<file path="config.mk">
export PLATFORM = asap7
export DESIGN_NAME = seq_player
export DESIGN_NICKNAME = d
export VERILOG_FILES = /design/src/rtl/seq_player.sv
export SDC_FILE = /design/constraint.sdc
export NUM_CORES = 1
export LEC_CHECK = 0
export CORE_MARGIN = 0.5
export CORE_UTILIZATION = 49
export CORNER = BC
export CTS_BUF_LIST = BUFx4_ASAP7_75t_R BUFx8_ASAP7_75t_R
export DETAILED_ROUTE_END_ITERATION = 6
export DONT_BUFFER_PORTS = 1
export MAX_ROUTING_LAYER = M5
export PLACE_DENSITY = 0.63
export SLEW_MARGIN = 20
export SYNTH_ARGS = -nofsm -noshare
export SYNTH_HDL_FRONTEND = slang
export SYNTH_SLANG_ARGS = --single-unit
</file>
<file path="constraint.sdc">
# times in ps, capacitances in fF
create_clock -name clock -period 280 [get_ports clock]
set_clock_uncertainty 20 [all_clocks]
set_input_delay 42 -clock clock [delete_from_list [all_inputs] [get_ports clock]]
set_output_delay 42 -clock clock [all_outputs]
set_load 3 [all_outputs]
</file>
<file path="src/rtl/seq_player.sv">
// seq_player: steps through the current round's colour sequence, showing each
// ROM entry on the LEDs for ON_TICKS ticks followed by GAP_TICKS ticks of blank,
// then holds end_fpga until the controller drops its play enable.
module seq_player #(
  parameter int N_STEPS   = 16,
  parameter int ADDR_W    = 4,
  parameter int CODE_W    = 4,
  parameter int ROUND_W   = 4,
  parameter int ON_TICKS  = 4,
  parameter int GAP_TICKS = 2
) (
  input  logic               clock,
  input  logic               reset,
  input  logic               enable,
  input  logic [ROUND_W-1:0] round,
  input  logic               tick,
  input  logic [CODE_W-1:0]  seq_data,
  output logic [ADDR_W-1:0]  seq_addr,
  output logic [CODE_W-1:0]  leds,
  output logic               busy,
  output logic               end_fpga
);

  localparam int MAX_T = (ON_TICKS > GAP_TICKS) ? ON_TICKS : GAP_TICKS;
  localparam int TW    = (MAX_T > 1) ? $clog2(MAX_T) : 1;
  localparam int LEN_W = ADDR_W + 1;

  typedef enum logic [2:0] {IDLE, FETCH, SHOW, GAP, DONE} state_t;

  state_t             state;
  logic [ADDR_W-1:0]  idx;
  logic [LEN_W-1:0]   len;
  logic [TW-1:0]      tcnt;

  // round+1 carries an extra bit so the largest round never wraps to zero steps
  logic [ROUND_W:0]   round_p1;
  logic [LEN_W-1:0]   start_len;
  logic               last_step;

  // Saturate the requested length to the ROM depth and flag the final step
  always_comb begin
    round_p1 = {1'b0, round} + {{ROUND_W{1'b0}}, 1'b1};
    if (int'(round_p1) > N_STEPS) start_len = LEN_W'(N_STEPS);
    else                          start_len = LEN_W'(round_p1);
    last_step = ({1'b0, idx} == (len - LEN_W'(1)));
  end

  // Playback FSM; every output is a register, abort on enable low wins over all else
  always_ff @(posedge clock or negedge reset) begin
    if (!reset) begin
      state    <= IDLE;
      leds     <= '0;
      seq_addr <= '0;
      end_fpga <= 1'b0;
      busy     <= 1'b0;
      idx      <= '0;
      len      <= '0;
      tcnt     <= '0;
    end else begin
      case (state)
        IDLE: begin
          if (enable) begin
            len      <= start_len;
            idx      <= '0;
            seq_addr <= '0;
            busy     <= 1'b1;
            state    <= FETCH;
          end
        end
        FETCH, SHOW, GAP: begin
          if (!enable) begin
            leds     <= '0;
            seq_addr <= '0;
            tcnt     <= '0;
            busy     <= 1'b0;
            state    <= IDLE;
          end else if (state == FETCH) begin
            leds  <= seq_data;
            tcnt  <= '0;
            state <= SHOW;
          end else if (state == SHOW) begin
            if (tick) begin
              if (tcnt == TW'(ON_TICKS - 1)) begin
                leds  <= '0;
                tcnt  <= '0;
                state <= GAP;
              end else begin
                tcnt <= tcnt + TW'(1);
              end
            end
          end else begin
            if (tick) begin
              if (tcnt == TW'(GAP_TICKS - 1)) begin
                tcnt <= '0;
                if (last_step) begin
                  end_fpga <= 1'b1;
                  state    <= DONE;
                end else begin
                  idx      <= idx + ADDR_W'(1);
                  seq_addr <= idx + ADDR_W'(1);
                  state    <= FETCH;
                end
              end else begin
                tcnt <= tcnt + TW'(1);
              end
            end
          end
        end
        DONE: begin
          leds <= '0;
          if (!enable) begin
            end_fpga <= 1'b0;
            busy     <= 1'b0;
            state    <= IDLE;
          end
        end
        default: begin
          leds     <= '0;
          seq_addr <= '0;
          end_fpga <= 1'b0;
          busy     <= 1'b0;
          state    <= IDLE;
        end
      endcase
    end
  end

endmodule
</file>
==> results of run 1 <==
-- cell type report --
| class | instances | area [um2] | share of cell area |
|---|---|---|---|
| sequential | 24 | 9.10 | 0.355 |
| multi-input combinational | 99 | 11.1 | 0.432 |
| inverter | 22 | 0.991 | 0.0387 |
| timing repair buffer | 22 | 1.65 | 0.0643 |
| clock inverter | 1 | 0.0729 | 0.00284 |
| tap | 48 | 1.40 | 0.0546 |
| tie | 24 | 1.05 | 0.0410 |
| clock buffer | 3 | 0.306 | 0.0119 |
-- logic make-up (layout without fill, tap and decap cells) --
logic type,count (synthesis),count (layout),synth area share
AO/OA/AOI/OAI,43,43,0.228
XOR/XNOR,11,11,0.0810
adder cells (fa/ha/maj),1,1,0.00598
buffers and inverters,29,48,0.0797
flip-flops,24,24,0.414
other,1,24,0.00199
AND/OR/NAND/NOR,44,44,0.189
-- power groups by stage --
stage	combinational, mW	sequential (mW)	clock (mW)
2_1_floorplan	0.185	0.155	0
3_3_place_gp	0.182	0.162	0
3_5_place_dp	0.183	0.162	0
4_1_cts	0.198	0.159	0.0702
5_1_grt	0.208	0.161	0.0729
6_report	0.199	0.159	0.0692
-- metrics by stage --
step / area (um2) / total power [mW] / instances / util
2_1_floorplan: 23.0 / 0.341 / 176 / -
3_3_place_gp: 23.9 / 0.343 / 220 / 0.555
3_5_place_dp: 23.9 / 0.346 / 220 / 0.555
4_1_cts: 25.6 / 0.428 / 243 / 0.596
5_1_grt: 25.6 / 0.442 / 243 / 0.596
6_report: 25.6 / 0.427 / 243 / 0.596
-- state kept, by name, summed over array words and instances (netlist names) --
signal / cells
busy: 1
seq_addr: 4
len: 5
idx: 4
state: 3
leds: 4
tcnt: 2
end_fpga: 1
-- layer usage --
layer  track usage  share of wire
M5          0.0159          0.022
M4          0.0208          0.057
M6               -              0
M2           0.202           0.42
M3           0.174           0.50
M7               -              0
-- worst max path at each step --
stage / startpoint / slack, ps / end
after detailed placement: idx[1]$_DFFE_PN0P_ / 50 / idx[1]$_DFFE_PN0P_
after CTS: idx[1]$_DFFE_PN0P_ / 48 / idx[1]$_DFFE_PN0P_
final: idx[1]$_DFFE_PN0P_ / 47 / idx[1]$_DFFE_PN0P_
after floorplan: idx[1]$_DFFE_PN0P_ / 60 / idx[1]$_DFFE_PN0P_
after global placement: idx[1]$_DFFE_PN0P_ / 52 / idx[1]$_DFFE_PN0P_
after global routing: idx[1]$_DFFE_PN0P_ / 43 / idx[1]$_DFFE_PN0P_
-- worst min-delay path: cells and delay by family --
family	cells	cell delay, ps
buffers and inverters	1	16
AO/OA/AOI/OAI	2	17
-- Yosys cell counts --
cell | count | area [um2]
OA222x2 | 1 | 0.175
OA21x2 | 7 | 0.714
OAI21x1 | 7 | 0.816
AO22x2 | 1 | 0.146
AO221x2 | 1 | 0.160
AO21x2 | 1 | 0.102
AND4x1 | 1 | 0.102
MAJx2 | 1 | 0.131
BUFx2 | 2 | 0.146
NAND2x1 | 12 | 1.05
AO221x1 | 1 | 0.146
NOR3x1 | 2 | 0.321
AND2x2 | 5 | 0.437
INVx1 | 21 | 0.919
OA211x2 | 1 | 0.117
AND3x1 | 14 | 1.22
AO32x1 | 8 | 0.933
INVx3 | 1 | 0.0729
OAI22x1 | 1 | 0.146
AND2x6 | 1 | 0.175
OR4x1 | 1 | 0.102
AO21x1 | 8 | 0.700
AOI21x1 | 4 | 0.467
XOR2x2 | 5 | 0.802
TIEHIx1 | 1 | 0.0437
DFFASRHQNx1 | 24 | 9.10
OR3x1 | 2 | 0.175
NOR2x1 | 5 | 0.437
OA31x2 | 1 | 0.219
XNOR2x1 | 1 | 0.175
BUFx6f | 3 | 0.437
BUFx3 | 2 | 0.175
AND5x1 | 1 | 0.117
XNOR2x2 | 5 | 0.802
AOI211x1 | 1 | 0.175
-- what timing repair did --
item,CTS,global route
gates resized for setup,0,0
hold endpoints to repair,39,0
hold buffers,19,0
setup endpoints to repair,0,0
==> flow_summary.toml, run 1 <==
[routing]
routed_wl_um = 370
dr_wl_m4_um = 21
m2_length_um = 156
vias_per_cell = 6.24
num_vias = 1516
drtAntennaViolNets = 0
route.detailed.drc = 0
avgRoutedWirePerCell_um = 1.52
wl_m3_um = 184
drtPass1Iterations = 4
first_iter_violations = 48

[cells_and_area]
antenna_cells = 0
layout.nets = 208
final_cell_mix = "24 x DFFASRHQNx1, 24 x TIEHIx1, 21 x INVx1"
syn_to_final_growth_pct = 16.7
n_fill_cell = 235
drive_above_1_share = 0.292

[worst_hold_path]
hold_class = "input pin to register"
whs_path_depth = 3
min_delay_worst_endpoint = "end_fpga$_DFFE_PN0P_"
min_from = "enable"

[placement]
port_buffers = 0
gp_congestion = 0.578
pre_cts_ws_ps = 49.6
hpwl_um = 264

[sta]
fin_setup_tns_ps = 0
worst_slack_ps = 47.3
fmax_ghz = 4.30
post-route-min-period_ps = 233
drv_slew = 0
tightestPinTransition_ps = 78.0
final-setup-viol-count = 0
relSlewSlack = 0.756
hold_viol = 0
hold_ws_ps = 0.764
rsz0062_at_grt = "false"
min_period_over_period = 0.831

[floorplan]
dieArea_um2 = 59.2
num_io_pins = 22
dieWidth_um = 7.69
core_um2 = 43.0
initial_core_util = 0.510
rows = 24
fp.dieH_um = 7.69

[logic_synthesis]
synth.avg_cell_area_um2 = 0.144
ys_seq_area_frac = 0.414
synthCells = 153
yosys_warnings = 1
yosysUniqueCellTypes = 35
netlist_area_um2 = 22.0
synth-seq-cells = 24

[critical_path]
reg2reg_slack_ps = 47
critPathCaptureType = "register"
cp.required_ps = 288
critical_path_buf_inv_count = 1
worstPathCellList = "INVx3, OR4x1, NAND2x1, OA222x2, AO21x2, AO221x2"
cp_data_arrival_time_ps = 241
path_max_fanout = 9
crit_family = "compound AO/OA/AOI/OAI gates"
worstSetupPathType = "register to register"
timing.rr.start = "idx[1]$_DFFE_PN0P_"
slowest_stage = "DFFASRHQNx1"
cp.depth = 6
start_kind = "register"
reg2reg_depth = 6
reg2reg_to = "idx[1]$_DFFE_PN0P_"
cpPeakStageDelay_ps = 64

[global_route]
first_global_vias = 1468
grt_pass1_wl_um = 634
gr-usage-all-layers = 0.110
grt_max_degree = 25
grt_overflow = 0

[cts]
cts_tree = "done"
clkSinkCount = 24
cts_buffer_depth = 2
clk_latency_ps = 41
root_buffer = "BUFx4"
ctsHtreeMaxLevel = 1
cts.clk_slew.worst_paths_ps = 21
cts_setup_buffers = 0
numCtsBuffers = 3

[power]
p_clk_frac = 0.162
seq_power_share = 0.372
p_leak_nw = 12.5
p_int_mw = 0.259
ir_drop_mv = 3.81
p_switching_mw = 0.169
pwr-share-comb = 0.466
power.share.switching = 0.395
power.density_nw_per_um2 = 16700

[outcome]
status = "completed"

[job]
cap_violations = 0
No activity file was read; power rests on OpenSTA's default activity.
==> run 2, diff against run 1 <==
--- a/config.mk
+++ b/config.mk
@@ -12,7 +12,7 @@
 export DETAILED_ROUTE_END_ITERATION = 6
 export DONT_BUFFER_PORTS = 1
 export MAX_ROUTING_LAYER = M5
-export PLACE_DENSITY = 0.63
+export PLACE_DENSITY = 0.66
 export SLEW_MARGIN = 20
 export SYNTH_ARGS = -nofsm -noshare
 export SYNTH_HDL_FRONTEND = slang
==> constraint.sdc (replaced) <==
# times in ps, capacitances in fF
create_clock -name clock -period 189 [get_ports clock]
set_clock_uncertainty 20 [all_clocks]
set_input_delay 28.35 -clock clock [delete_from_list [all_inputs] [get_ports clock]]
set_output_delay 28.35 -clock clock [all_outputs]
set_load 3 [all_outputs]
==> flow_summary.toml, run 2 (synthesis gave the netlist of run 1 again) <==
[outcome]
status = "complete, but fails checks"
violations = "negative hold slack, negative setup slack"

[power]
power.share.switching = 0.366
p_int_mw = 0.461
power.density_nw_per_um2 = 24500
p_clk_frac = 0.167
p_leak_nw = 16.1
ir_drop_mv = 6.60
p_switching_mw = 0.266
seq_power_share = 0.320
pwr-share-comb = 0.513

[placement]
place_area_um2 = 26.5
hpwl_um = 305
gp_congestion = 0.579
pre_cts_ws_ps = -21.5
port_buffers = 0

[critical_path]
slowest_stage = "DFFASRHQNx1"
worstPathCellList = "XNOR2x2, AND3x1, OA222x2, BUFx3, OA31x2, OAI22x1"
critical_path_buf_inv_count = 1
critPathCaptureType = "register"
cp.required_ps = 196
cpPeakStageDelay_ps = 61
path_max_fanout = 6
worstSetupPathType = "register to register"
cp_data_arrival_time_ps = 221
crit_family = "flip-flops"
start_kind = "register"

[floorplan]
rows = 24
dieWidth_um = 7.69
fp.dieH_um = 7.69
initial_core_util = 0.510
dieArea_um2 = 59.2
num_io_pins = 22
core_um2 = 43.0

[cells_and_area]
final_util = 0.688
largest_reg_flops = 5
antenna_cells = 0
final_cell_mix = "32 x BUFx3, 30 x BUFx2, 24 x DFFASRHQNx1, 24 x TIEHIx1, 19 x INVx1"
n_fill_cell = 208
multi_input_area_um2 = 11.3
syn_to_final_growth_pct = 34.9
regMostFlops = "len"
drive_above_1_share = 0.435
final_common_cell = "BUFx3"
final_area_um2 = 29.6
seqCellArea_um2 = 9.10
layout.nets = 250

[sta]
final-setup-viol-count = 15
drv_slew = 0
min_period_over_period = 1.14
rsz0062_at_grt = "true"
relSlewSlack = 0.759
post-route-min-period_ps = 215
fmax_ghz = 4.66
hold_viol = 3
tightestPinTransition_ps = 77.0
hold_ws_ps = -0.369
worst_slack_ps = -25.6

[routing]
routed_wl_um = 411
first_iter_violations = 45
dr_wl_m4_um = 32
wl_m3_um = 215
m2_length_um = 157
route.detailed.drc = 0
num_vias = 1698
drtPass1Iterations = 4
vias_per_cell = 5.96
drtAntennaViolNets = 0
avgRoutedWirePerCell_um = 1.44

[cts]
cts_tree = "done"
clk_latency_ps = 41
cts_buffer_depth = 2
numCtsBuffers = 3
root_buffer = "BUFx4"
cts.clk_slew.worst_paths_ps = 20
clkSinkCount = 24
ctsHtreeMaxLevel = 1

[global_route]
m2_usage = 0.222
use_m3 = 0.203
grt.busiest_layer = "M2"
grt_max_degree = 25
grt_overflow = 0
grtUsagem4 = 0.0216
gr-usage-all-layers = 0.126
grt_pass1_wl_um = 723
first_global_vias = 1651

[worst_hold_path]
hold_class = "input pin to asynchronous set/reset pin"

[job]
cap_violations = 0
run 2: tightest hold or removal path, delay by kind of cell:
family	cells	cell delay [ps]
buffers and inverters	3	58
run 2: routing by layer:
layer | part of all wire | up-vias
M5 | 0.012 | 0
M6 | 0 | 0
M3 | 0.52 | 86
M2 | 0.38 | 938
M4 | 0.078 | 7
M7 | 0 | -
M1 | - | 667
run 2: final timing paths:
check / to / cells after the start / slack (ps) / from
setup / recovery: state[0]$_DFFE_PN0P_ / 6 / -26 / idx[1]$_DFFE_PN0P_
hold / removal: idx[1]$_DFFE_PN0P_ / 3 / -0.4 / reset
setup reg to reg: state[0]$_DFFE_PN0P_ / 6 / -26 / idx[1]$_DFFE_PN0P_
hold reg to reg: end_fpga$_DFFE_PN0P_ / 1 / 19 / end_fpga$_DFFE_PN0P_
max in group asynchronous: seq_addr[3]$_DFFE_PN0P_ / 3 / 133 / reset
min in group clock: len[1]$_DFFE_PN0P_ / 3 / 1 / round[1]
run 2: timing repair:
item,CTS,global route
gates resized for setup,5,1
endpoints found under the setup margin,17,15
pin swaps,5,0
cloned,0,0
hold buffers,29,1
endpoints found under the hold margin,44,1
setup buffers,2,0
run 2: power groups by stage:
| stage | combinational (mW) | clock, mW | sequential, mW |
|---|---|---|---|
| 6_report | 0.373 | 0.122 | 0.233 |
| 4_1_cts | 0.371 | 0.124 | 0.232 |
| 2_1_floorplan | 0.275 | 0 | 0.230 |
| 5_1_grt | 0.388 | 0.129 | 0.235 |
| 3_5_place_dp | 0.345 | 0 | 0.237 |
| 3_3_place_gp | 0.341 | 0 | 0.236 |
run 2: stage by stage:
step           power (mW)  std cells  TNS, ps
3_5_place_dp        0.582        249     -210
4_1_cts             0.727        284     -209
3_3_place_gp        0.577        249     -172
5_1_grt             0.752        285     -299
6_report            0.727        285     -236
2_1_floorplan       0.505        176     -198
run 2: final cells by class:
type | instances | share of cell area
inverter | 22 | 0.0344
tap | 48 | 0.0472
multi-input combinational | 99 | 0.381
clock buffer | 4 | 0.0162
timing repair buffer | 64 | 0.178
sequential | 24 | 0.307
tie | 24 | 0.0354
==> run 3, diff against run 2 <==
--- a/config.mk
+++ b/config.mk
@@ -13,6 +13,7 @@
 export DONT_BUFFER_PORTS = 1
 export MAX_ROUTING_LAYER = M5
 export PLACE_DENSITY = 0.66
+export SETUP_SLACK_MARGIN = 5.0
 export SLEW_MARGIN = 20
 export SYNTH_ARGS = -nofsm -noshare
 export SYNTH_HDL_FRONTEND = slang
==> flow_summary.toml, run 3 (synthesis gave the netlist of run 1 again) <==
[sta]
post-route-min-period_ps = 212
final-setup-viol-count = 11
fmax_ghz = 4.71
relSlewSlack = 0.759
worst_slack_ps = -23.3
min_period_over_period = 1.12
tightestPinTransition_ps = 77.2
drv_slew = 0
hold_viol = 0
rsz0062_at_grt = "true"

[global_route]
grt_overflow = 0
gr-usage-all-layers = 0.121
first_global_vias = 1634
grt_pass1_wl_um = 694
grt_max_degree = 25

[power]
power.density_nw_per_um2 = 24200
p_leak_nw = 16.7
power.total_mw = 0.723
ir_drop_mv = 5.31

[cells_and_area]
n_fill_cell = 214
antenna_cells = 0
largest_reg_flops = 5
syn_to_final_growth_pct = 36.1
final_area_um2 = 29.9
layout.nets = 253
final_common_cell = "BUFx3"
regMostFlops = "len"
final_util = 0.694
final_cell_mix = "34 x BUFx3, 28 x BUFx2, 24 x DFFASRHQNx1, 24 x TIEHIx1, 20 x INVx1"
drive_above_1_share = 0.439

[outcome]
status = "complete, but fails checks"
violations = "negative setup slack"

[floorplan]
dieWidth_um = 7.69
core_um2 = 43.0
dieArea_um2 = 59.2
rows = 24
initial_core_util = 0.510
num_io_pins = 22
fp.dieH_um = 7.69

[routing]
routed_wl_um = 414
route.detailed.drc = 0
top_layer_used = "M5"
wl_m3_um = 225
vias_per_cell = 5.93
avgRoutedWirePerCell_um = 1.44
dr_wl_m4_um = 31
num_vias = 1703
m2_length_um = 152
drtPass1Iterations = 4
first_iter_violations = 21
drtAntennaViolNets = 0

[cts]
cts_tree = "done"
numCtsBuffers = 3
clkSinkCount = 24
cts_buffer_depth = 2
cts.clk_slew.worst_paths_ps = 18
root_buffer = "BUFx4"
ctsHtreeMaxLevel = 1
clk_latency_ps = 39

[critical_path]
worstSetupPathType = "register to register"
cp_data_arrival_time_ps = 220
path_max_fanout = 7
cp.required_ps = 197
critPathCaptureType = "register"
start_kind = "register"

[placement]
port_buffers = 0
gp_congestion = 0.559
pre_cts_ws_ps = -25.1
place_area_um2 = 26.8
hpwl_um = 299

[job]
cap_violations = 0

[worst_hold_path]
hold_class = "input pin to asynchronous set/reset pin"
[run 3: critical path: stages (launching register included)]
cell and delay (ps):
DFFASRHQNx1 45, BUFx6f 18, XNOR2x2 21, AND3x1 18
OA222x2 34, AO21x2 20, AO221x2 24
[run 3: path summary, 6_finish.rpt]
check / from / to / slack, ps / cells after the start
max: idx[1]$_DFFE_PN0P_ / idx[1]$_DFFE_PN0P_ / -23 / 6
min: reset / busy$_DFFE_PN0P_ / 0.6 / 3
max reg2reg: idx[1]$_DFFE_PN0P_ / idx[1]$_DFFE_PN0P_ / -23 / 6
min reg2reg: end_fpga$_DFFE_PN0P_ / end_fpga$_DFFE_PN0P_ / 19 / 1
max in group asynchronous: reset / idx[2]$_DFFE_PN0P_ / 132 / 3
min in group clock: tick / tcnt[0]$_DFFE_PN0P_ / 1 / 4
[run 3: power breakdown]
group / internal (mW) / switching (mW) / total, mW / leakage [nW]
registers: 0.196 / 0.0271 / 0.223 / 2.61
clock network: 0.0386 / 0.0560 / 0.0945 / 0.228
logic: 0.222 / 0.183 / 0.405 / 13.8
[run 3: per-layer routing]
metal  global-route usage  vias to the layer above
M4                 0.0151                        7
M7                      -                        -
M6                      -                        0
M1                      -                      672
M3                  0.204                       88
M5                 0.0219                        0
M2                  0.207                      936
[run 3: area by class of cell]
class	instances	area (um2)	area share
tie	24	1.05	0.0351
clock buffer	3	0.306	0.0102
inverter	22	1.01	0.0337
multi-input combinational	99	11.3	0.377
sequential	24	9.10	0.305
timing repair buffer	67	5.74	0.192
tap	48	1.40	0.0469
[run 3: through the flow]
| step | instances | setup TNS (ps) | hold slack [ps] |
|---|---|---|---|
| 2_1_floorplan | 176 | -198 | -8.55 |
| 3_3_place_gp | 251 | -191 | -8.09 |
| 3_5_place_dp | 251 | -219 | -8.05 |
| 4_1_cts | 286 | -179 | 0.350 |
| 5_1_grt | 287 | -245 | 0.777 |
| 6_report | 287 | -186 | 0.573 |
[run 3: repair_timing]
item,in CTS,in global routing
endpoints found under the hold margin,43,0
setup buffers,4,1
gates resized for setup,5,2
setup endpoints to repair,15,17
hold buffers,28,0
pin swaps,11,4
